[src/rtl/st_seg_concat_pkg.sv]
// Shared definitions for the segment concatenator: FSM state encoding,
// CSR register map and counter widths.
package st_seg_concat_pkg;

    typedef enum logic [2:0] {
        ST_IDLE  = 3'd0,
        ST_XFER  = 3'd1,
        ST_ABORT = 3'd2
    } state_e;

    localparam logic [1:0] CSR_CTRL   = 2'd0;
    localparam logic [1:0] CSR_PKT    = 2'd1;
    localparam logic [1:0] CSR_ABORT  = 2'd2;
    localparam logic [1:0] CSR_STATUS = 2'd3;

    localparam int CNT_W      = 32;
    localparam int DROP_W     = 16;
    localparam int DROP_ADD_W = 4;
    localparam int TMO_W      = 32;

    function automatic logic [CNT_W-1:0] satInc(input logic [CNT_W-1:0] value, input logic inc);
        return (inc && (value != '1)) ? value + CNT_W'(1) : value;
    endfunction

    // Several segments can be flushed in the same cycle, so drops add a count.
    function automatic logic [DROP_W-1:0] satAdd(input logic [DROP_W-1:0] value,
                                                 input logic [DROP_ADD_W-1:0] amount);
        logic [DROP_W:0] sum;
        sum = {1'b0, value} + {{(DROP_W + 1 - DROP_ADD_W){1'b0}}, amount};
        return sum[DROP_W] ? '1 : sum[DROP_W-1:0];
    endfunction

endpackage

[src/rtl/st_seg_concat_if.sv]
// Bundles the segment sinks, the merged source and the CSR slave port.
interface st_seg_concat_if #(
    parameter int NUM_SEG = 3,
    parameter int DATA_W  = 32,
    parameter int EMPTY_W = 2
);
    logic [NUM_SEG*DATA_W-1:0]  seg_data;
    logic [NUM_SEG-1:0]         seg_valid;
    logic [NUM_SEG-1:0]         seg_sop;
    logic [NUM_SEG-1:0]         seg_eop;
    logic [NUM_SEG*EMPTY_W-1:0] seg_empty;
    logic [NUM_SEG-1:0]         seg_ready;

    logic [DATA_W-1:0]          to_udp_data;
    logic                       to_udp_valid;
    logic                       to_udp_sop;
    logic                       to_udp_eop;
    logic [EMPTY_W-1:0]         to_udp_empty;
    logic                       to_udp_ready;

    logic [1:0]                 csr_address;
    logic                       csr_read;
    logic                       csr_write;
    logic [31:0]                csr_writedata;
    logic [31:0]                csr_readdata;

    modport slave (
        input  seg_data, seg_valid, seg_sop, seg_eop, seg_empty,
        output seg_ready,
        output to_udp_data, to_udp_valid, to_udp_sop, to_udp_eop, to_udp_empty,
        input  to_udp_ready,
        input  csr_address, csr_read, csr_write, csr_writedata,
        output csr_readdata
    );

    modport master (
        output seg_data, seg_valid, seg_sop, seg_eop, seg_empty,
        input  seg_ready,
        input  to_udp_data, to_udp_valid, to_udp_sop, to_udp_eop, to_udp_empty,
        output to_udp_ready,
        output csr_address, csr_read, csr_write, csr_writedata,
        input  csr_readdata
    );
endinterface

[src/rtl/st_seg_concat_csr.sv]
// Control register, saturating packet/abort/drop counters and the
// registered Avalon-MM readback mux.
module st_seg_concat_csr
    import st_seg_concat_pkg::*;
(
    input  logic                  clk,
    input  logic                  rst_n,
    input  logic [1:0]            i_address,
    input  logic                  i_read,
    input  logic                  i_write,
    input  logic [31:0]           i_writedata,
    output logic [31:0]           o_readdata,
    input  logic                  i_pktInc,
    input  logic                  i_abortInc,
    input  logic [DROP_ADD_W-1:0] i_dropAdd,
    input  state_e                i_state,
    input  logic [7:0]            i_k,
    output logic                  o_enable
);

    logic              r_enable;
    logic [CNT_W-1:0]  r_pktCnt;
    logic [CNT_W-1:0]  r_abortCnt;
    logic [DROP_W-1:0] r_dropCnt;
    logic [31:0]       r_readdata;

    logic              w_ctrlWr;
    logic              w_clear;
    logic [31:0]       w_rdMux;
    logic              w_unusedWrBits;

    assign w_ctrlWr       = i_write && (i_address == CSR_CTRL);
    assign w_clear        = w_ctrlWr && i_writedata[1];
    assign w_unusedWrBits = ^i_writedata[31:2];

    // The clear bit is a pulse, not storage; it wins over a same-cycle increment.
    always_ff @(posedge clk or negedge rst_n) begin
        if (!rst_n) begin
            r_enable   <= 1'b1;
            r_pktCnt   <= '0;
            r_abortCnt <= '0;
            r_dropCnt  <= '0;
        end else begin
            if (w_ctrlWr) begin
                r_enable <= i_writedata[0];
            end
            if (w_clear) begin
                r_pktCnt   <= '0;
                r_abortCnt <= '0;
                r_dropCnt  <= '0;
            end else begin
                r_pktCnt   <= satInc(r_pktCnt, i_pktInc);
                r_abortCnt <= satInc(r_abortCnt, i_abortInc);
                r_dropCnt  <= satAdd(r_dropCnt, i_dropAdd);
            end
        end
    end

    always_comb begin
        w_rdMux = '0;
        case (i_address)
            CSR_CTRL:   w_rdMux = {31'd0, r_enable};
            CSR_PKT:    w_rdMux = r_pktCnt;
            CSR_ABORT:  w_rdMux = r_abortCnt;
            CSR_STATUS: w_rdMux = {r_dropCnt, 5'd0, i_state, i_k};
            default:    w_rdMux = '0;
        endcase
    end

    always_ff @(posedge clk or negedge rst_n) begin
        if (!rst_n) begin
            r_readdata <= '0;
        end else if (i_read) begin
            r_readdata <= w_rdMux;
        end
    end

    assign o_readdata = r_readdata;
    assign o_enable   = r_enable;

endmodule

[src/rtl/st_seg_concat.sv]
// Concatenates NUM_SEG Avalon-ST segment streams into one packet with a
// zero-latency forwarding mux, idle-timeout abort and IDLE-time flushing.
module st_seg_concat
    import st_seg_concat_pkg::*;
#(
    parameter int                NUM_SEG    = 3,
    parameter int                DATA_W     = 32,
    parameter int                EMPTY_W    = 2,
    parameter int                TIMEOUT    = 1024,
    parameter logic [DATA_W-1:0] ABORT_WORD = 32'hDEAD_BEEF
) (
    input  logic          clk,
    input  logic          rst_n,
    st_seg_concat_if.slave bus
);

    localparam int               KW        = (NUM_SEG > 1) ? $clog2(NUM_SEG) : 1;
    localparam logic [KW-1:0]    LAST_K    = KW'(NUM_SEG - 1);
    localparam logic [TMO_W-1:0] TMO_LIMIT = TMO_W'(TIMEOUT);

    state_e             r_state;
    logic [KW-1:0]      r_k;
    logic [TMO_W-1:0]   r_tmo;

    state_e             w_stateNxt;
    logic [KW-1:0]      w_kNxt;
    logic [TMO_W-1:0]   w_tmoNxt;
    logic               w_pktInc;
    logic               w_abortInc;
    logic [DROP_ADD_W-1:0] w_dropAdd;
    logic               w_enable;
    logic               w_isLast;
    logic [NUM_SEG-1:0] w_segReady;
    logic               w_outValid;
    logic [DATA_W-1:0]  w_outData;
    logic               w_outSop;
    logic               w_outEop;
    logic [EMPTY_W-1:0] w_outEmpty;

    logic [DATA_W-1:0]  w_segWord  [NUM_SEG];
    logic [EMPTY_W-1:0] w_segEmpty [NUM_SEG];

    for (genvar g = 0; g < NUM_SEG; g++) begin : g_unpack
        assign w_segWord[g]  = bus.seg_data[g*DATA_W +: DATA_W];
        assign w_segEmpty[g] = bus.seg_empty[g*EMPTY_W +: EMPTY_W];
    end

    assign w_isLast = (r_k == LAST_K);

    always_ff @(posedge clk or negedge rst_n) begin
        if (!rst_n) begin
            r_state <= ST_IDLE;
            r_k     <= '0;
            r_tmo   <= '0;
        end else begin
            r_state <= w_stateNxt;
            r_k     <= w_kNxt;
            r_tmo   <= w_tmoNxt;
        end
    end

    always_comb begin
        w_stateNxt = r_state;
        w_kNxt     = r_k;
        w_tmoNxt   = r_tmo;
        w_pktInc   = 1'b0;
        w_abortInc = 1'b0;
        w_dropAdd  = '0;
        w_segReady = '0;
        w_outValid = 1'b0;
        w_outData  = '0;
        w_outSop   = 1'b0;
        w_outEop   = 1'b0;
        w_outEmpty = '0;

        case (r_state)
            // A stalled seg0 start-of-packet is held, not flushed, while disabled.
            ST_IDLE: begin
                w_kNxt   = '0;
                w_tmoNxt = '0;
                for (int k = 1; k < NUM_SEG; k++) begin
                    w_segReady[k] = 1'b1;
                    if (bus.seg_valid[k]) begin
                        w_dropAdd = w_dropAdd + DROP_ADD_W'(1);
                    end
                end
                if (bus.seg_valid[0] && !bus.seg_sop[0]) begin
                    w_segReady[0] = 1'b1;
                    w_dropAdd     = w_dropAdd + DROP_ADD_W'(1);
                end else if (bus.seg_valid[0] && w_enable) begin
                    w_outValid    = 1'b1;
                    w_outData     = w_segWord[0];
                    w_outSop      = 1'b1;
                    w_segReady[0] = bus.to_udp_ready;
                    if (bus.to_udp_ready) begin
                        w_stateNxt = ST_XFER;
                        w_kNxt     = bus.seg_eop[0] ? KW'(1) : '0;
                    end
                end
            end

            ST_XFER: begin
                w_outValid      = bus.seg_valid[r_k];
                w_outData       = w_segWord[r_k];
                w_segReady[r_k] = bus.to_udp_ready;
                if (w_isLast && bus.seg_eop[r_k]) begin
                    w_outEop   = 1'b1;
                    w_outEmpty = w_segEmpty[r_k];
                end
                if (bus.seg_valid[r_k] && bus.to_udp_ready) begin
                    w_tmoNxt = '0;
                    if (bus.seg_eop[r_k]) begin
                        if (w_isLast) begin
                            w_stateNxt = ST_IDLE;
                            w_kNxt     = '0;
                            w_pktInc   = 1'b1;
                        end else begin
                            w_kNxt = r_k + KW'(1);
                        end
                    end
                end else if (TIMEOUT != 0) begin
                    w_tmoNxt = r_tmo + TMO_W'(1);
                    if (w_tmoNxt >= TMO_LIMIT) begin
                        w_stateNxt = ST_ABORT;
                        w_tmoNxt   = '0;
                    end
                end
            end

            ST_ABORT: begin
                w_outValid = 1'b1;
                w_outData  = ABORT_WORD;
                w_outEop   = 1'b1;
                if (bus.to_udp_ready) begin
                    w_stateNxt = ST_IDLE;
                    w_kNxt     = '0;
                    w_abortInc = 1'b1;
                end
            end

            default: begin
                w_stateNxt = ST_IDLE;
                w_kNxt     = '0;
                w_tmoNxt   = '0;
            end
        endcase

        // Outputs are forced quiet the instant reset asserts, not at the next edge.
        if (!rst_n) begin
            w_segReady = '0;
            w_outValid = 1'b0;
            w_outData  = '0;
            w_outSop   = 1'b0;
            w_outEop   = 1'b0;
            w_outEmpty = '0;
            w_dropAdd  = '0;
        end
    end

    assign bus.seg_ready    = w_segReady;
    assign bus.to_udp_valid = w_outValid;
    assign bus.to_udp_data  = w_outData;
    assign bus.to_udp_sop   = w_outSop;
    assign bus.to_udp_eop   = w_outEop;
    assign bus.to_udp_empty = w_outEmpty;

    st_seg_concat_csr u_csr (
        .clk         (clk),
        .rst_n       (rst_n),
        .i_address   (bus.csr_address),
        .i_read      (bus.csr_read),
        .i_write     (bus.csr_write),
        .i_writedata (bus.csr_writedata),
        .o_readdata  (bus.csr_readdata),
        .i_pktInc    (w_pktInc),
        .i_abortInc  (w_abortInc),
        .i_dropAdd   (w_dropAdd),
        .i_state     (r_state),
        .i_k         ({{(8 - KW){1'b0}}, r_k}),
        .o_enable    (w_enable)
    );

endmodule

[src/flat_wrapper.sv]
// flat-port wrapper written by rule: the top's interface ports become plain ports
module st_seg_concat_flat import st_seg_concat_pkg::*;
#(
    parameter int                NUM_SEG    = 3,
    parameter int                DATA_W     = 32,
    parameter int                EMPTY_W    = 2,
    parameter int                TIMEOUT    = 1024,
    parameter logic [DATA_W-1:0] ABORT_WORD = 32'hDEAD_BEEF
)
  (clk, rst_n, bus_seg_data, bus_seg_valid, bus_seg_sop, bus_seg_eop, bus_seg_empty, bus_seg_ready, bus_to_udp_data, bus_to_udp_valid, bus_to_udp_sop, bus_to_udp_eop, bus_to_udp_empty, bus_to_udp_ready, bus_csr_address, bus_csr_read, bus_csr_write, bus_csr_writedata, bus_csr_readdata);
  st_seg_concat_if #(.NUM_SEG(NUM_SEG), .DATA_W(DATA_W), .EMPTY_W(EMPTY_W)) bus_i ();
  input  logic clk;
  input  logic rst_n;
  input wire logic [$bits(bus_i.seg_data)-1:0] bus_seg_data;
  input wire logic [$bits(bus_i.seg_valid)-1:0] bus_seg_valid;
  input wire logic [$bits(bus_i.seg_sop)-1:0] bus_seg_sop;
  input wire logic [$bits(bus_i.seg_eop)-1:0] bus_seg_eop;
  input wire logic [$bits(bus_i.seg_empty)-1:0] bus_seg_empty;
  output wire logic [$bits(bus_i.seg_ready)-1:0] bus_seg_ready;
  output wire logic [$bits(bus_i.to_udp_data)-1:0] bus_to_udp_data;
  output wire logic [$bits(bus_i.to_udp_valid)-1:0] bus_to_udp_valid;
  output wire logic [$bits(bus_i.to_udp_sop)-1:0] bus_to_udp_sop;
  output wire logic [$bits(bus_i.to_udp_eop)-1:0] bus_to_udp_eop;
  output wire logic [$bits(bus_i.to_udp_empty)-1:0] bus_to_udp_empty;
  input wire logic [$bits(bus_i.to_udp_ready)-1:0] bus_to_udp_ready;
  input wire logic [$bits(bus_i.csr_address)-1:0] bus_csr_address;
  input wire logic [$bits(bus_i.csr_read)-1:0] bus_csr_read;
  input wire logic [$bits(bus_i.csr_write)-1:0] bus_csr_write;
  input wire logic [$bits(bus_i.csr_writedata)-1:0] bus_csr_writedata;
  output wire logic [$bits(bus_i.csr_readdata)-1:0] bus_csr_readdata;
  assign bus_i.seg_data = bus_seg_data;
  assign bus_i.seg_valid = bus_seg_valid;
  assign bus_i.seg_sop = bus_seg_sop;
  assign bus_i.seg_eop = bus_seg_eop;
  assign bus_i.seg_empty = bus_seg_empty;
  assign bus_seg_ready = bus_i.seg_ready;
  assign bus_to_udp_data = bus_i.to_udp_data;
  assign bus_to_udp_valid = bus_i.to_udp_valid;
  assign bus_to_udp_sop = bus_i.to_udp_sop;
  assign bus_to_udp_eop = bus_i.to_udp_eop;
  assign bus_to_udp_empty = bus_i.to_udp_empty;
  assign bus_i.to_udp_ready = bus_to_udp_ready;
  assign bus_i.csr_address = bus_csr_address;
  assign bus_i.csr_read = bus_csr_read;
  assign bus_i.csr_write = bus_csr_write;
  assign bus_i.csr_writedata = bus_csr_writedata;
  assign bus_csr_readdata = bus_i.csr_readdata;
  st_seg_concat #(.NUM_SEG(NUM_SEG), .DATA_W(DATA_W), .EMPTY_W(EMPTY_W), .TIMEOUT(TIMEOUT), .ABORT_WORD(ABORT_WORD)) u_core (.clk(clk), .rst_n(rst_n), .bus(bus_i));
endmodule
[config.mk]
export PLATFORM = ihp-sg13g2
export DESIGN_NAME = st_seg_concat_flat
export DESIGN_NICKNAME = d
export VERILOG_FILES = /design/src/rtl/st_seg_concat_pkg.sv /design/src/rtl/st_seg_concat_if.sv /design/src/rtl/st_seg_concat_csr.sv /design/src/rtl/st_seg_concat.sv /design/src/flat_wrapper.sv
export SDC_FILE = /design/constraint.sdc
export NUM_CORES = 1
export LEC_CHECK = 0
export BUFFER_PORTS_ARGS = -buffer_cell sg13g2_buf_1
export CORE_MARGIN = 35
export CORE_UTILIZATION = 55
export CTS_CLUSTER_DIAMETER = 60
export DETAILED_ROUTE_END_ITERATION = 8
export GPL_TIMING_DRIVEN = 0
export PLACE_DENSITY_LB_ADDON = 0.25
export SKIP_CTS_REPAIR_TIMING = 1
export SLEW_MARGIN = 20
export SYNTH_ARGS = -nofsm -noshare
export SYNTH_HDL_FRONTEND = slang
export SYNTH_SLANG_ARGS = --single-unit
[constraint.sdc]
create_clock -name clk -period 3.5 [get_ports clk]
set_clock_uncertainty 0.2 [all_clocks]
set_input_delay 0.35 -clock clk [delete_from_list [all_inputs] [get_ports clk]]
set_output_delay 0.35 -clock clk [all_outputs]
set_load 0.005 [all_outputs]
[ihp-sg13g2_excerpts/config.mk]
# Excerpt of ihp-sg13g2/config.mk
# The design's config.mk overrides what is set with ?=.
export DONT_USE_CELLS += \
sg13g2_lgcp_1 \
sg13g2_sighold \
sg13g2_slgcp_1 \
sg13g2_dfrbp_2
export IO_PLACER_V ?= Metal2
export IO_PLACER_H ?= Metal3
export CORE_MARGIN ?= 17.5
export PLACE_DENSITY ?= 0.65
export MIN_ROUTING_LAYER    ?= Metal2
export MAX_ROUTING_LAYER    ?= Metal5
[ihp-sg13g2_excerpts/tech.lef]
# Excerpt of ihp-sg13g2/lef/sg13g2_tech.lef
LAYER Metal2
  TYPE ROUTING ;
  DIRECTION VERTICAL ;
  PITCH 0.48 ;
  WIDTH 0.20 ;
END Metal2
LAYER Metal3
  TYPE ROUTING ;
  DIRECTION HORIZONTAL ;
  PITCH 0.42 ;
  WIDTH 0.20 ;
END Metal3
LAYER Metal4
  TYPE ROUTING ;
  DIRECTION VERTICAL ;
  PITCH 0.48 ;
  WIDTH 0.20 ;
END Metal4
LAYER Metal5
  TYPE ROUTING ;
  DIRECTION HORIZONTAL ;
  PITCH 0.42 ;
  WIDTH 0.20 ;
END Metal5
# Excerpt of ihp-sg13g2/lef/sg13g2_stdcell.lef
SITE CoreSite
  CLASS CORE ;
  SIZE 0.48 BY 3.78 ;
END CoreSite
[ihp-sg13g2_excerpts/setRC.tcl]
# Excerpt of ihp-sg13g2/setRC.tcl
# Resistance in kohm and capacitance in pF, per um of wire. Final timing uses extracted values instead.
set_layer_rc -layer Metal2 -resistance 2.53519E-03 -capacitance 1.69121E-04
set_layer_rc -layer Metal3 -resistance 1.54329E-03 -capacitance 1.82832E-04
set_layer_rc -layer Metal4 -resistance 6.31424E-04 -capacitance 1.66454E-04
set_layer_rc -layer Metal5 -resistance 6.84051E-04 -capacitance 8.57431E-05
set_wire_rc -signal -resistance 2.07259E-03 -capacitance 1.73072E-04
set_wire_rc -clock -resistance 2.48603E-03 -capacitance 1.44812E-04
[ihp-sg13g2_excerpts/cells.lib]
/* Parts of the Liberty data used for synthesis and timing (excerpt, values as in the source). It
   holds, for a selection of cell families, the type with the most instances after synthesis (run
   1). It also covers part of the worst setup path after synthesis (run 1). Delay tables are given
   for some arcs of that path, cut to the rows and columns near its slews and loads. Further tables
   are examples, with their first few index points only. Everything else is left out. */
/* ihp-sg13g2/lib/sg13g2_stdcell_typ_1p20V_25C.lib */
library (sg13g2_stdcell_typ_1p20V_25C) {
  delay_model : table_lookup;
  capacitive_load_unit (1,pf);
  leakage_power_unit : "1pW";
  time_unit : "1ns";
  voltage_unit : "1V";
  input_threshold_pct_fall : 50;
  input_threshold_pct_rise : 50;
  nom_temperature : 25;
  nom_voltage : 1.2;
  output_threshold_pct_fall : 50;
  output_threshold_pct_rise : 50;
  slew_lower_threshold_pct_fall : 20;
  slew_lower_threshold_pct_rise : 20;
  slew_upper_threshold_pct_fall : 80;
  slew_upper_threshold_pct_rise : 80;
  operating_conditions (sg13g2_stdcell_typ_1p20V_25C) {
    process : 1;
    temperature : 25;
    voltage : 1.2;
  }
  lu_table_template (TIMING_DELAY_7x7ds1) {
    variable_1 : input_net_transition;
    variable_2 : total_output_net_capacitance;
  }
  power_lut_template (passive_POWER_7x1ds1) {
    variable_1 : input_transition_time;
  }
  cell (sg13g2_a21oi_1) {
    area : 9.072;
    cell_leakage_power : 114.477;
    pin (Y) {
      direction : "output";
      function : "!((A1*A2)+B1)";
      timing () {
        related_pin : "A2";
        timing_sense : negative_unate;
        timing_type : combinational;
        cell_rise (TIMING_DELAY_7x7ds1) {
          index_1 ("0.0186, 0.0966");
          index_2 ("0.001, 0.0234");
          values ( \
            "0.0549455, 0.186451", \
            "0.0831245, 0.219637" \
          );
        }
      }
    }
    pin (A1) {
      direction : "input";
      capacitance : 0.00301392;
      rise_capacitance : 0.00298592;
      fall_capacitance : 0.00304192;
    }
    pin (A2) {
      direction : "input";
      capacitance : 0.00304949;
      rise_capacitance : 0.00309582;
      fall_capacitance : 0.00300316;
    }
    pin (B1) {
      direction : "input";
      capacitance : 0.00287829;
      rise_capacitance : 0.0029488;
      fall_capacitance : 0.00280779;
    }
  }
  cell (sg13g2_and4_1) {
    area : 14.5152;
    pin (X) {
      direction : "output";
      function : "(A*B*C*D)";
      timing () {
        related_pin : "D";
        timing_sense : positive_unate;
        timing_type : combinational;
        cell_rise (TIMING_DELAY_7x7ds1) {
          index_1 ("0.0966, 0.174");
          index_2 ("0.001, 0.0234");
          values ( \
            "0.167619, 0.250848", \
            "0.188147, 0.272422" \
          );
        }
      }
    }
    pin (A) {
      direction : "input";
      capacitance : 0.00236977;
      rise_capacitance : 0.0023564;
      fall_capacitance : 0.00238314;
    }
    pin (B) {
      direction : "input";
      capacitance : 0.00249579;
      rise_capacitance : 0.00253026;
      fall_capacitance : 0.00246131;
    }
    pin (C) {
      direction : "input";
      capacitance : 0.00249119;
      rise_capacitance : 0.00253497;
      fall_capacitance : 0.00244741;
    }
    pin (D) {
      direction : "input";
      capacitance : 0.00249915;
      rise_capacitance : 0.00255237;
      fall_capacitance : 0.00244592;
    }
  }
  cell (sg13g2_buf_1) {
    area : 7.2576;
    cell_leakage_power : 110.317;
    pin (X) {
      direction : "output";
      function : "A";
    }
    pin (A) {
      direction : "input";
      capacitance : 0.00226339;
      rise_capacitance : 0.00229273;
      fall_capacitance : 0.00223405;
    }
  }
  cell (sg13g2_buf_2) {
    area : 9.072;
    pin (X) {
      direction : "output";
      function : "A";
      timing () {
        related_pin : "A";
        timing_sense : positive_unate;
        timing_type : combinational;
        cell_rise (TIMING_DELAY_7x7ds1) {
          index_1 ("0.0186, 0.0966");
          index_2 ("0.001, 0.0468, 0.078");
          values ( \
            "0.0560683, 0.126202, 0.169967", \
            "0.0935084, 0.164723, 0.20844" \
          );
        }
      }
    }
    pin (A) {
      direction : "input";
      capacitance : 0.00261926;
      rise_capacitance : 0.002663;
      fall_capacitance : 0.00257552;
    }
  }
  cell (sg13g2_dfrbpq_1) {
    area : 48.9888;
    cell_leakage_power : 510.516;
    pin (Q) {
      direction : "output";
      function : "IQ";
    }
    pin (CLK) {
      direction : "input";
      capacitance : 0.00276968;
      rise_capacitance : 0.00296935;
      fall_capacitance : 0.00253673;
      internal_power () {
        rise_power (passive_POWER_7x1ds1) {
          index_1 ("0.0186, 0.0966, 0.174");
          values ( \
            "0.0110468, 0.0106605, 0.0106869" \
          );
        }
      }
    }
    pin (D) {
      direction : "input";
      capacitance : 0.00141962;
      rise_capacitance : 0.00140953;
      fall_capacitance : 0.00142972;
    }
    pin (RESET_B) {
      direction : "input";
      capacitance : 0.00508666;
      rise_capacitance : 0.00509659;
      fall_capacitance : 0.00507838;
    }
    ff (IQ,IQN) {
      clear : "RESET_B'";
      clocked_on : "CLK";
      next_state : "D";
    }
  }
  cell (sg13g2_nor2_1) {
    area : 7.2576;
    pin (Y) {
      direction : "output";
      function : "!(A+B)";
      timing () {
        related_pin : "A";
        timing_sense : negative_unate;
        timing_type : combinational;
        cell_rise (TIMING_DELAY_7x7ds1) {
          index_1 ("0.0186, 0.0966");
          index_2 ("0.001, 0.0234");
          values ( \
            "0.0419479, 0.172917", \
            "0.0656106, 0.20404" \
          );
        }
      }
    }
    pin (A) {
      direction : "input";
      capacitance : 0.00304068;
      rise_capacitance : 0.00301218;
      fall_capacitance : 0.00306918;
    }
    pin (B) {
      direction : "input";
      capacitance : 0.00291906;
      rise_capacitance : 0.00299277;
      fall_capacitance : 0.00284534;
    }
  }
}
; Word-level counts from Yosys, hierarchy flattened
; Cells that the tools add are included.
; Widths: inputs -> output; s select.
[totals]
regBits = 150
word_cells = 127
[op_classes]
n_addsub = 7
n_lt_le_gt_ge = 4
n_eq_ne = 17
mux = 73
n_bitwise = 2
reduce_logical = 16
[ops]
columns = operator, n
row1 = $mux 32, 11
row2 = $pmux 32 s4, 1
row3 = $add 32x1->32 const B, 3
row4 = $pmux 32 s3, 1
row5 = $bmux 32 s2, 1
row6 = $ne 32x32->1 const B, 2
row7 = $pmux 32 s2, 1
row8 = $ge 32x11->1 const B, 1
row9 = $mux 16, 2
row10 = $mux 3, 9
row11 = $mux 2, 12
row12 = $mux 4, 6
row13 = $mux 1, 20
row14 = $add 16x4->17, 1
row15 = $logic_and 1x1->1, 9
row16 = $pmux 3 s3, 1
row17 = $add 4x1->4 const B, 2
row18 = $reduce_and 7->1, 1
row19 = $eq 2x2->1 const B, 3
row20 = $ne 2x1->1 const B, 3
row21 = $ne 2x2->1 const B, 3
row22 = $ne 3x2->1 const B, 2
row23 = $pmux 2 s3, 1
row24 = $pmux 3 s2, 1
row25 = other kinds (20), 22

; Longest topological paths before layout
; Gate-level depths: netlist (run 1).
[depth]
depth_word = 12
ltp_mapped = 10

; Hierarchy
; From an unflattened synthesis (run 1), not the netlist that was laid out.
[unflattened]
hier_cells = 910
hier_area_um2 = 14004.6
[by_module_without_submodules]
columns = module, n_inst, cells_per_inst, area_per_inst_um2, seq_area_each_um2
row1 = st_seg_concat_csr, 1, 665, 11014.0, 5535.7
row2 = st_seg_concat, 1, 245, 2990.6, 685.8

; Worst setup path before layout (run 1)
; No wires, ideal clock.
[synth_timing]
path_kind = register -> output
from = register u_core.r_state[1]
to = output port bus_to_udp_data[10]
t_arrival_ps = 1091
required_time_ps = 2950
slack_ps = 1859
stages_incl_launch_ff = 10
n_path_buf = 4
cell_sequence = dfrbpq_1 -> buf_2 -> nor2_1 -> and4_1 -> buf_1 -> or2_1 -> buf_1 -> buf_2 -> nand2_1 -> a21oi_1
[synth_via]
elab_chain_cells = 3
word_cells_on_any_way = 5
[synth_rtl]
columns = element, line_no
row1 = from (decl), st_seg_concat.sv:21  ; state_e r_state;
row2 = from (signal assigned), st_seg_concat.sv:56  ; r_state <= w_stateNxt;
row3 = $eq 3x2->1 (tied with other cells), st_seg_concat.sv:76  ; case (r_state)
row4 = $pmux 32 s3 *, st_seg_concat.sv:76
row5 = $mux 32 *, st_seg_concat.sv:149  ; if (!rst_n) begin
row6 = to (decl), flat_wrapper.sv:20  ; output wire logic [$bits(bus_i.to_udp_data)-1:0] bus_to_udp_data;
; Every way passes the cells marked *; elsewhere a longest branch is shown, timed or not.

; Worst setup path in the final report (run 1)
; Ends and elaborated chain as after synthesis.

; Use of the excerpt's cells after synthesis (run 1)
[synth_cells_by_type]
columns = cell_type, n, total_area_um2
row1 = dfrbpq_1, 127, 6221.6
row2 = a21oi_1, 121, 1097.7
row3 = buf_1, 84, 609.6
row4 = nor2_1, 69, 500.8
row5 = buf_2, 33, 299.4
row6 = and4_1, 25, 362.9
row7 = other types (28), 553, 5809.9
row8 = all cells, 1012, 14901.9

; Slew, load and delay along the worst setup path after synthesis (run 1)
; No wires, ideal clock.
[synth_launch]
path_kind = register -> output
launch_clock_arrival_ns = 0.0000
[synth_arcs]
columns = cell_type, pins, edges, in_slew_ns, output_load_pF, cell_delay_ns
row1 = dfrbpq_1, CLK -> Q, rise -> fall, 0.0000, 0.0026, 0.1492
row2 = buf_2, A -> X, fall -> fall, 0.0190, 0.0190, 0.0854
row3 = nor2_1, A -> Y, fall -> rise, 0.0418, 0.0143, 0.1280
row4 = and4_1, D -> X, rise -> rise, 0.1362, 0.0023, 0.1830
row5 = buf_1, A -> X, rise -> rise, 0.0369, 0.0146, 0.0975
row6 = or2_1, A -> X, rise -> rise, 0.0692, 0.0023, 0.0843
row7 = buf_1, A -> X, rise -> rise, 0.0254, 0.0142, 0.0912
row8 = buf_2, A -> X, rise -> rise, 0.0672, 0.0310, 0.1257
row9 = nand2_1, B -> Y, rise -> fall, 0.0742, 0.0030, 0.0617
row10 = a21oi_1, A2 -> Y, fall -> rise, 0.0357, 0.0050, 0.0848
[synth_path_end]
t_arrival_ns = 1.0908
required_time_ns = 2.9500
slack_ns = 1.8592

==> results by group, run 1 <==
STA
  – Max-fanout violation count: 1
  – Max Fclk: 0.390 GHz
  – Unrepaired setup endpoints after global routing: no
  – Final hold vios: 0
  – Final min period: 2.57 ns
  – Final TNS setup: 0 ns
  – Fin crit share: 0.733
  – Slew Viols, Final: 0
  – Tightest Pin Transition: 0.378 ns
  – Final setup vio count: 0
  – Slew HR: 0.849

Clock tree
  – Clock Root Buffer: buf_8
  – Longest Clk Path Bufs: 3
  – Worst-path clk slew: 0.02 ns
  – TritonCTS Buffers: 49
  – Clock Sinks: 127
  – H-tree depth: 5
  – TritonCTS clock tree: done
  – Worst skew pair latency: 0.38 ns

Critical path
  – CP max stage delay: 0.22 ns
  – CP Cell Sequence: buf_2 > nor2_1 > and4_1 > buf_1 > or2_1 > buf_1 > buf_2 > buf_1 > nand2_1 > a21oi_1 > buf_1
  – WP data required: 2.95 ns
  – CP max stage cell: nor2_1
  – Worst path arrival time: 2.02 ns
  – CP Capture Type: primary output
  – CP most frequent cell: buf_1
  – Critical path launch point type: flop
  – Crit path max fanout: 8
  – WS Path Type: flop to primary output

Routing
  – Total Wirelength: 41900 um
  – DR vias/cell: 6.71
  – DR vias: 8904
  – Final ANT Viol Nets: 0
  – Avg WL per Cell: 31.6 um
  – DR pass1 iterations: 5
  – Starting DRT DRC Count: 620
  – DR DRC count: 0

Global routing
  – Initial antenna violation count: 0
  – Number of global-route vias before repair: 8683
  – Congestion Overflow GR: 0
  – First-pass GRT wire length: 62500 um
  – Largest net degree at the start of global routing: 17
  – GRT Util Overall: 0.0996

Run status
  – Failing checks: max-fanout violations
  – Status: finished, violations left

Floorplan
  – Die Ht: 235 um
  – Die Area: 55000 um2
  – # IOs: 222
  – Die width: 235 um
  – Tap cells: 0
  – Core Region: 26100 um2
  – Row Count: 42
  – Initial Utilization: 0.572

Yosys
  – Synth Warn #: 1
  – Mean Syn Cell Area: 14.7 um2
  – Post-Syn Area: 14900 um2
  – Syn nets: 1162
  – Largest family of logic cells by synthesized area: simple AND/OR/NAND/NOR gates
  – Seq cells post-synth: 127
  – Mux contribution to synthesized area: 0.0403
  – Xor-xnor portion of the synthesized cell area: 0.00584
  – Synth Instances: 1012
  – Simple-Gate Fraction of Synth Area: 0.271
  – Unique masters post-synth: 34
  – Sequential area share after synthesis: 0.418
  – Compound-Gate Fraction of Synth Area: 0.186

Hold path
  – Min-Delay Path Class: flop to flop

Place
  – Number of I/O port buffers: 181
  – Post-DP HPWL: 33600 um
  – Placed instance count: 1273
  – GP Congestion: 0.662

Final layout
  – Area growth syn-to-layout: 23.2%
  – Fin nets: 1477
  – Diode count: 0
  – Share of cells above drive strength 1: 0.0701
  – Non-filler instance count after layout: 1326

Pwr
  – Leakage power figure: 595 nW
  – P per Cell Area: 262 nW/um2
  – VDD IR-drop max: 11000 uV

Job
  – Max-cap violations: 0
## cell families (layout without fill, tap and decap cells)
family          count (synthesis)  in the layout
mux                            32             32
simple gates                  420            420
buf+inv                       150            464
xor+xnor                        6              6
compound gates                277            277
flops                         127            127
## state kept, by name, indices dropped and copies added, names as in the netlist
register and flops:
u_core.u_csr.r_dropCnt 16, u_core.u_csr.r_pktCnt 32, u_core.r_tmo 10, u_core.r_k 2
u_core.u_csr.r_abortCnt 32, u_core.u_csr.o_readdata 32, u_core.u_csr.o_enable 1, u_core.r_state 2
## worst paths after layout
check | start | endpoint | slack, ns | cells past startpoint
max | u_core.r_state[1]$_DFFE_PN0P_ | bus_to_udp_data[10] | 0.93 | 11
max in group asynchronous | rst_n | u_core.u_csr.o_readdata[18]$_DFFE_PN0P_ | 2.27 | 5
min reg2reg | u_core.u_csr.o_readdata[26]$_DFFE_PN0P_ | u_core.u_csr.o_readdata[26]$_DFFE_PN0P_ | 0.09 | 2
min | u_core.u_csr.o_readdata[26]$_DFFE_PN0P_ | u_core.u_csr.o_readdata[26]$_DFFE_PN0P_ | 0.09 | 2
max reg2reg | u_core.r_state[0]$_DFFE_PN0P_ | u_core.u_csr.r_pktCnt[24]$_DFFE_PN0P_ | 1.42 | 11
min in group asynchronous | rst_n | u_core.u_csr.r_pktCnt[3]$_DFFE_PN0P_ | 0.18 | 2
## cell type report
cell class	count	area (um2)
buffer	123	1040
clock inverter	1	5.44
timing repair buffer	264	1940
fill	1269	7710
multi-input combinational	735	7490
sequential	127	6220
clock buffer	49	1500
inverter	27	147
## critical path: cells and delay by family (launching register included)
kind,cells,cell delay [ns]
buffers and inverters,6,0.75
AND/OR/NAND/NOR,4,0.62
AO/OA/AOI/OAI,1,0.09
flip-flops,1,0.17
## cells in the mapped netlist
| library cell | number | area [um2] |
|---|---|---|
| a21o_1 | 9 | 114 |
| a21oi_1 | 121 | 1100 |
| a221oi_1 | 27 | 392 |
| a22oi_1 | 43 | 466 |
| and2_1 | 50 | 454 |
| and3_1 | 10 | 127 |
| and4_1 | 25 | 363 |
| buf_1 | 84 | 610 |
| buf_2 | 33 | 299 |
| buf_4 | 1 | 14.5 |
| buf_8 | 5 | 118 |
| dfrbpq_1 | 127 | 6220 |
| inv_1 | 27 | 147 |
| mux2_1 | 31 | 562 |
| mux4_1 | 1 | 38.1 |
| nand2_1 | 76 | 552 |
| nand2b_1 | 4 | 36.3 |
| nand3_1 | 49 | 445 |
| nand3b_1 | 13 | 165 |
| nand4_1 | 35 | 381 |
| nor2_1 | 69 | 501 |
| nor2b_1 | 9 | 81.6 |
| nor3_1 | 30 | 272 |
| nor3_2 | 1 | 16.3 |
| nor4_1 | 2 | 21.8 |
| nor4_2 | 2 | 43.5 |
| o21ai_1 | 77 | 699 |
| or2_1 | 4 | 36.3 |
| or3_1 | 31 | 394 |
| or3_2 | 1 | 14.5 |
| or4_1 | 8 | 116 |
| or4_2 | 1 | 16.3 |
| xnor2_1 | 5 | 72.6 |
| xor2_1 | 1 | 14.5 |
## per-layer routing
layer	global-route usage	vias up	wire length, um
Metal5	0	-	33
Metal4	0.00630	13	2690
Metal3	0.172	408	20400
Metal2	0.225	4106	18700
Metal1	-	4377	-
## per-stage QoR
step	instance area, um2	total power [mW]	hold slack, ns	util	worst slack (ns)
2_1_floorplan	14900	2.60	0.0822	-	1.86
3_3_place_gp	16200	2.87	0.0838	0.622	-1.03
3_5_place_dp	16800	2.91	0.0850	0.645	1.07
4_1_cts	18300	4.81	-0.0953	0.702	0.936
5_1_grt	18400	4.99	0.101	0.704	0.780
6_report	18400	4.81	0.0944	0.704	0.935
## report_power, final
group | total [mW] | internal [mW] | switching [mW]
logic | 0.788 | 0.321 | 0.467
clock network | 1.90 | 1.35 | 0.548
registers | 2.12 | 2.09 | 0.0350
total | 4.81 | 3.76 | 1.05
## cell usage in the layout, fill, tap and decap left out, types with 2 or more instances in the layout
| cell | Yosys | routed |
|---|---|---|
| nand2_1 | 76 | 76 |
| buf_1 | 84 | 345 |
| o21ai_1 | 77 | 77 |
| dfrbpq_1 | 127 | 127 |
| and3_1 | 10 | 10 |
| nand3b_1 | 13 | 13 |
| or2_1 | 4 | 4 |
| nor2b_1 | 9 | 9 |
| nor2_1 | 69 | 69 |
| and4_1 | 25 | 25 |
| a21o_1 | 9 | 9 |
| nor4_2 | 2 | 2 |
| nand3_1 | 49 | 49 |
| buf_8 | 5 | 38 |
| nor4_1 | 2 | 2 |
| nor3_1 | 30 | 30 |
| a221oi_1 | 27 | 27 |
| buf_16 | 0 | 16 |
| or4_1 | 8 | 8 |
| inv_1 | 27 | 28 |
| and2_1 | 50 | 50 |
| buf_2 | 33 | 33 |
| dlygate4sd3_1 | 0 | 3 |
| or3_1 | 31 | 31 |
| xnor2_1 | 5 | 5 |
| a22oi_1 | 43 | 43 |
| a21oi_1 | 121 | 121 |
| nand2b_1 | 4 | 4 |
| mux2_1 | 31 | 31 |
| nand4_1 | 35 | 35 |
(Power assumes the default switching activity.)
==> run 2: changes to the inputs <==
--- a/config.mk
+++ b/config.mk
@@ -7,7 +7,7 @@
 export LEC_CHECK = 0
 export BUFFER_PORTS_ARGS = -buffer_cell sg13g2_buf_1
 export CORE_MARGIN = 35
-export CORE_UTILIZATION = 55
+export CORE_UTILIZATION = 49
 export CTS_CLUSTER_DIAMETER = 60
 export DETAILED_ROUTE_END_ITERATION = 8
 export GPL_TIMING_DRIVEN = 0
==> constraint.sdc (replaced) <==
create_clock -name clk -period 2.3 [get_ports clk]
set_clock_uncertainty 0.2 [all_clocks]
set_input_delay 0.23 -clock clk [delete_from_list [all_inputs] [get_ports clk]]
set_output_delay 0.23 -clock clk [all_outputs]
set_load 0.005 [all_outputs]
==> results by group, run 2 (synthesized netlist as in run 1, its figures left out) <==
Run status
  – Status: finished, violations left
  – Failing checks: max-fanout violations

Pwr
  – Pwr Total: 7.34 mW
  – VDD IR-drop max: 8000 uV
  – Leakage power figure: 806 nW
  – P per Cell Area: 398 nW/um2

Routing
  – Detail Route Metal3 WL: 21200 um
  – DR vias: 8855
  – WL Metal2: 18600 um
  – Avg WL per Cell: 31.6 um
  – Starting DRT DRC Count: 566
  – DR DRC count: 0
  – Total Wirelength: 42000 um
  – Final ANT Viol Nets: 0
  – DR vias/cell: 6.66
  – DR pass1 iterations: 4
  – Metal4 routed WL: 2260 um

Critical path
  – Critical path launch point type: input port
  – CP max stage cell: buf_1
  – WP data required: 1.87 ns
  – WS Path Type: input port to primary output
  – Worst path arrival time: 1.68 ns
  – Reg2reg start: u_core.r_state[0]$_DFFE_PN0P_
  – R2r setup slk: 0.24 ns
  – CP Cell Sequence: buf_1 > buf_1 > buf_1 > buf_2 > buf_1 > inv_2 > buf_1 > buf_1 > a21oi_1 > buf_1
  – Worst Setup SP: rst_n
  – CP Capture Type: primary output
  – Worst path buffer plus inverter count: 9
  – CP max stage delay: 0.20 ns
  – CP most frequent cell: buf_1
  – Crit path max-delay family: buffers and inverters
  – Critical R2R Capture: u_core.u_csr.r_pktCnt[24]$_DFFE_PN0P_
  – Crit path depth: 10
  – Crit path max fanout: 8
  – Capture point of the worst path: bus_to_udp_data[18]
  – Reg2Reg Depth: 11

STA
  – Slew Viols, Final: 0
  – Slew HR: 0.845
  – Fin crit share: 0.919
  – Final hold slack: 0.0524 ns
  – Final setup vio count: 0
  – Max Fclk: 0.473 GHz
  – Final hold vios: 0
  – Tightest Pin Transition: 0.389 ns
  – Max-fanout violation count: 1
  – Final min period: 2.11 ns

Final layout
  – Fin nets: 1480
  – Commonest non-fill, non-tap cell in the layout: buf_1
  – Area growth syn-to-layout: 23.9%
  – Share of cells above drive strength 1: 0.0850
  – Most frequent cells in the layout: buf_1, dfrbpq_1, a21oi_1
  – Diode count: 0
  – Design area: 18500 um2

Place
  – Post-DP HPWL: 33900 um
  – Number of I/O port buffers: 181
  – Dpl cell area: 16800 um2
  – GP Congestion: 0.667

Floorplan
  – Die Area: 59700 um2
  – Initial Utilization: 0.503
  – Die Ht: 244 um
  – # IOs: 222
  – Row Count: 45
  – Die width: 244 um
  – Core Region: 29600 um2
  – Tap cells: 0

Global routing
  – Congestion Overflow GR: 0
  – Initial antenna violation count: 0
  – Number of global-route vias before repair: 8688
  – First-pass GRT wire length: 62200 um
  – Largest net degree at the start of global routing: 17
  – GRT Util Overall: 0.0922

Job
  – Max-cap violations: 0

Hold path
  – Hold Crit Start: bus_seg_eop[2]
  – Min-Delay Path Class: input port to flop

Clock tree
  – TritonCTS Buffers: 49
  – Clock Root Buffer: buf_8
  – Clock Sinks: 127
  – Longest Clk Path Bufs: 3
  – Worst skew pair latency: 0.39 ns
  – TritonCTS clock tree: done
  – Worst-path clk slew: 0.02 ns
  – H-tree depth: 5
run 2: layer usage:
metal	global-route usage	part of all wire	vias to the layer above
Metal3	0.166	0.50	356
Metal4	0.00350	0.054	0
Metal2	0.203	0.44	4120
Metal1	-	-	4379
Metal5	0	0	-
run 2: final cells by class:
class | count | area, um2
inverters | 27 | 149
clock buffers | 49 | 1500
flip-flops and latches | 127 | 6220
plain buffers | 119 | 1020
fillers | 1565 | 11200
multi-input cells | 735 | 7510
clock inverters | 1 | 5.44
repair buffers | 271 | 2060
run 2: metrics by stage:
stage | utilization | std cells | TNS (ns) | worst slack, ns
global route | 0.623 | 1329 | -0.00836 | -0.00836
global placement | 0.547 | 1193 | -284.55 | -2.08
floorplan | - | 1012 | 0 | 0.721
finish | 0.623 | 1329 | 0 | 0.186
detailed placement | 0.567 | 1272 | -1.02 | -0.135
CTS | 0.617 | 1322 | -1.90 | -0.105
run 2: how the worst min path moves through the flow:
stage | cells past startpoint | slack [ns] | to
global route | 5 | 0.007 | u_core.r_state[0]$_DFFE_PN0P_
detailed placement | 2 | 0.09 | u_core.u_csr.o_readdata[16]$_DFFE_PN0P_
floorplan | 2 | 0.08 | u_core.u_csr.o_readdata[10]$_DFFE_PN0P_
CTS | 2 | -0.20 | u_core.u_csr.o_enable$_DFFE_PN1P_
global placement | 2 | 0.08 | u_core.u_csr.o_readdata[20]$_DFFE_PN0P_
finish | 5 | 0.05 | u_core.r_state[0]$_DFFE_PN0P_
run 2: power by group:
| group | total [mW] | switching (mW) | internal (mW) |
|---|---|---|---|
| logic | 1.22 | 0.708 | 0.513 |
| registers | 3.23 | 0.0507 | 3.18 |
| clock network | 2.89 | 0.833 | 2.06 |
| total | 7.34 | 1.59 | 5.75 |
run 2: worst min-delay path: stages:
cell,delay [ns]
buf_1,0.08
and2_1,0.10
nor3_1,0.04
o21ai_1,0.09
nand2_1,0.05
==> run 3: changes to the inputs <==
--- a/config.mk
+++ b/config.mk
@@ -10,10 +10,12 @@
 export CORE_UTILIZATION = 49
 export CTS_CLUSTER_DIAMETER = 60
 export DETAILED_ROUTE_END_ITERATION = 8
+export GPL_ROUTABILITY_DRIVEN = 0
 export GPL_TIMING_DRIVEN = 0
 export PLACE_DENSITY_LB_ADDON = 0.25
 export SKIP_CTS_REPAIR_TIMING = 1
 export SLEW_MARGIN = 20
 export SYNTH_ARGS = -nofsm -noshare
 export SYNTH_HDL_FRONTEND = slang
+export SYNTH_HIERARCHICAL = 1
 export SYNTH_SLANG_ARGS = --single-unit
==> results by group, run 3 <==
Critical path
  – Reg2reg start: u_core/r_k[1]$_DFFE_PN0P_
  – CP most frequent cell: buf_1
  – Worst path arrival time: 1.77 ns
  – CP Capture Type: primary output
  – Worst path buffer plus inverter count: 6
  – CP Cell Sequence: nor2b_2 > nand2_1 > buf_4 > buf_1 > o21ai_1 > buf_4 > buf_8 > buf_1 > a21o_1 > buf_1
  – CP max stage cell: dfrbpq_2
  – WP data required: 1.87 ns
  – Crit path max fanout: 8
  – CP max stage delay: 0.22 ns
  – Crit path max-delay family: buffers and inverters
  – Critical R2R Capture: u_core/u_csr/r_pktCnt[25]$_DFFE_PN0P_
  – Reg2Reg Depth: 11
  – R2r setup slk: 0.11 ns
  – WS Path Type: flop to primary output
  – Critical path launch point type: flop

Floorplan
  – Die width: 239 um
  – Row Count: 43
  – Initial Utilization: 0.510
  – Die Ht: 239 um
  – Die Area: 57200 um2
  – Tap cells: 0
  – Core Region: 27500 um2
  – # IOs: 222

Yosys
  – Synth Instances: 910
  – Sequential area share after synthesis: 0.444
  – Top-count cell post-synth: dfrbpq_1
  – Synth Warn #: 5
  – Largest family of logic cells by synthesized area: simple AND/OR/NAND/NOR gates
  – Compound-Gate Fraction of Synth Area: 0.168
  – Main synth FF type: dfrbpq_1
  – Xor-xnor portion of the synthesized cell area: 0.0674
  – Area leader, netlist: dfrbpq_1
  – Unique masters post-synth: 39
  – Top cells by count, synth: dfrbpq_1, nor2_1, a21oi_1, a22oi_1, o21ai_1
  – Seq cells post-synth: 127
  – Synth top area share: 0.444
  – Mean Syn Cell Area: 15.4 um2
  – Largest cells by area after synthesis: dfrbpq_1, nor2_1, xnor2_1
  – Mux contribution to synthesized area: 0.0312
  – Post-Syn Area: 14000 um2
  – Simple-Gate Fraction of Synth Area: 0.229

STA
  – Max-fanout violation count: 1
  – Final min period: 2.20 ns
  – Fin crit share: 0.955
  – Final hold vios: 0
  – Slew HR: 0.817
  – Tightest Pin Transition: 0.459 ns
  – Final hold slack: 0.0322 ns
  – Worst setup margin: 0.104 ns
  – Slew Viols, Final: 0
  – Final setup vio count: 0
  – Max Fclk: 0.455 GHz

Routing
  – DR vias: 7946
  – Detail Route Metal3 WL: 15700 um
  – DR pass1 iterations: 4
  – Starting DRT DRC Count: 510
  – DR vias/cell: 6.44
  – WL Metal2: 20800 um
  – Final ANT Viol Nets: 0
  – Metal4 routed WL: 2020 um
  – DR DRC count: 0
  – Avg WL per Cell: 31.3 um
  – Total Wirelength: 38600 um

Final layout
  – Share of cells above drive strength 1: 0.0811
  – Area growth syn-to-layout: 25.8%
  – Commonest non-fill, non-tap cell in the layout: buf_1
  – Most frequent cells in the layout: buf_1, nor2_1, dfrbpq_1
  – Non-filler instance count after layout: 1233
  – Diode count: 0
  – Fin nets: 1384
  – Layout fillers: 1439

Global routing
  – GRT Util Overall: 0.0871
  – First-pass GRT wire length: 57000 um
  – Largest net degree at the start of global routing: 17
  – Congestion Overflow GR: 0
  – Number of global-route vias before repair: 7808
  – Initial antenna violation count: 0

Pwr
  – Switching Power: 1.71 mW
  – VDD IR-drop max: 7680 uV
  – Clock power share: 0.382
  – P per Cell Area: 430 nW/um2
  – Sequential power share: 0.443
  – Leakage power figure: 713 nW
  – Gate power share: 0.176
  – Pwr Total: 7.57 mW
  – Internal power: 5.86 mW
  – Switching share of power: 0.225

Place
  – Post-DP HPWL: 31000 um
  – Setup WS pre-CTS: -0.421 ns
  – Number of I/O port buffers: 183
  – Placed instance count: 1172

Clock tree
  – TritonCTS Buffers: 49
  – H-tree depth: 5
  – Clock Sinks: 127
  – Longest Clk Path Bufs: 3
  – Worst-path clk slew: 0.03 ns
  – TritonCTS clock tree: done
  – Worst skew pair latency: 0.38 ns
  – Clock Root Buffer: buf_8

Hold path
  – Min-Delay Path Class: input port to flop
  – Hold path cells: 4
  – Hold Crit Start: bus_seg_sop[0]
  – Hold path endpoint: u_core/r_state[0]$_DFFE_PN0P_

Run status
  – Failing checks: max-fanout violations
  – Status: finished, violations left

Job
  – Max-cap violations: 0
-- run 3: cell count changes in the layout (fill, tap and decap cells not counted), sizes merged, moves of 25 or more --
| cell | change |
|---|---|
| a21oi | -53 |
| xnor2 | +46 |
| buf | -56 |
| or3 | -30 |
| nor2 | +60 |
| and2 | -36 |
| a22oi | +25 |
-- run 3: tightest hold or removal path, delay by kind of cell --
family	cells	cell delay, ns
AND/OR/NAND/NOR	3	0.26
buffers and inverters	1	0.07
-- run 3: kinds of logic after synthesis --
logic type	after synthesis
xor gates and xnor gates	65
muxes	23
other	1
DFF	127
AOI/OAI and AO/OA	232
buffers and inverters	103
and+or+nand+nor	359
-- run 3: area by class of cell --
| class | count | area (um2) | share of cell area |
|---|---|---|---|
| plain buffers | 71 | 666 | 0.0378 |
| inverters | 31 | 171 | 0.00968 |
| clock buffers | 49 | 1500 | 0.0853 |
| clock inverters | 1 | 5.44 | 0.000309 |
| repair buffers | 263 | 2000 | 0.113 |
| multi-input cells | 679 | 6970 | 0.395 |
| flip-flops and latches | 127 | 6230 | 0.353 |
| tie cells | 12 | 87.1 | 0.00494 |
-- run 3: per-layer routing --
layer,up-vias,global-route usage,part of all wire
Metal4,4,0.00193,0.052
Metal1,3951,-,-
Metal3,275,0.129,0.41
Metal2,3716,0.227,0.54
Metal5,-,0,0.00044
-- run 3: worst max-delay path by stage --
| stage | slack, ns | endpoint | cells after the start | start |
|---|---|---|---|---|
| finish | 0.10 | bus_to_udp_data[7] | 10 | u_core/r_state[1]$_DFFE_PN0P_ |
| global route | -0.007 | bus_to_udp_data[7] | 10 | u_core/r_state[1]$_DFFE_PN0P_ |
| CTS | -0.39 | u_core/u_csr/r_pktCnt[25]$_DFFE_PN0P_ | 12 | u_core/r_k[1]$_DFFE_PN0P_ |
| detailed placement | -0.42 | u_core/u_csr/r_dropCnt[1]$_DFF_PN0_ | 15 | rst_n |
| global placement | -2.76 | u_core/u_csr/r_dropCnt[10]$_DFF_PN0_ | 12 | rst_n |
| floorplan | 0.25 | u_core/u_csr/r_pktCnt[29]$_DFFE_PN0P_ | 10 | u_core/r_k[1]$_DFFE_PN0P_ |
-- run 3: power groups by stage --
stage	registers, mW	clock network, mW	logic (mW)
CTS	3.35	2.90	1.29
finish	3.35	2.89	1.33
detailed placement	3.37	0	1.28
global route	3.37	3.02	1.45
floorplan	3.35	0	0.785
global placement	3.40	0	1.19
-- run 3: metrics by stage --
| step | setup TNS (ns) | instance area (um2) | util |
|---|---|---|---|
| 3_3_place_gp | -320.93 | 15400 | 0.561 |
| 2_1_floorplan | 0 | 14100 | - |
| 5_1_grt | -0.0349 | 17600 | 0.642 |
| 3_5_place_dp | -14.34 | 15900 | 0.579 |
| 4_1_cts | -10.06 | 17400 | 0.634 |
| 6_report | 0 | 17600 | 0.642 |
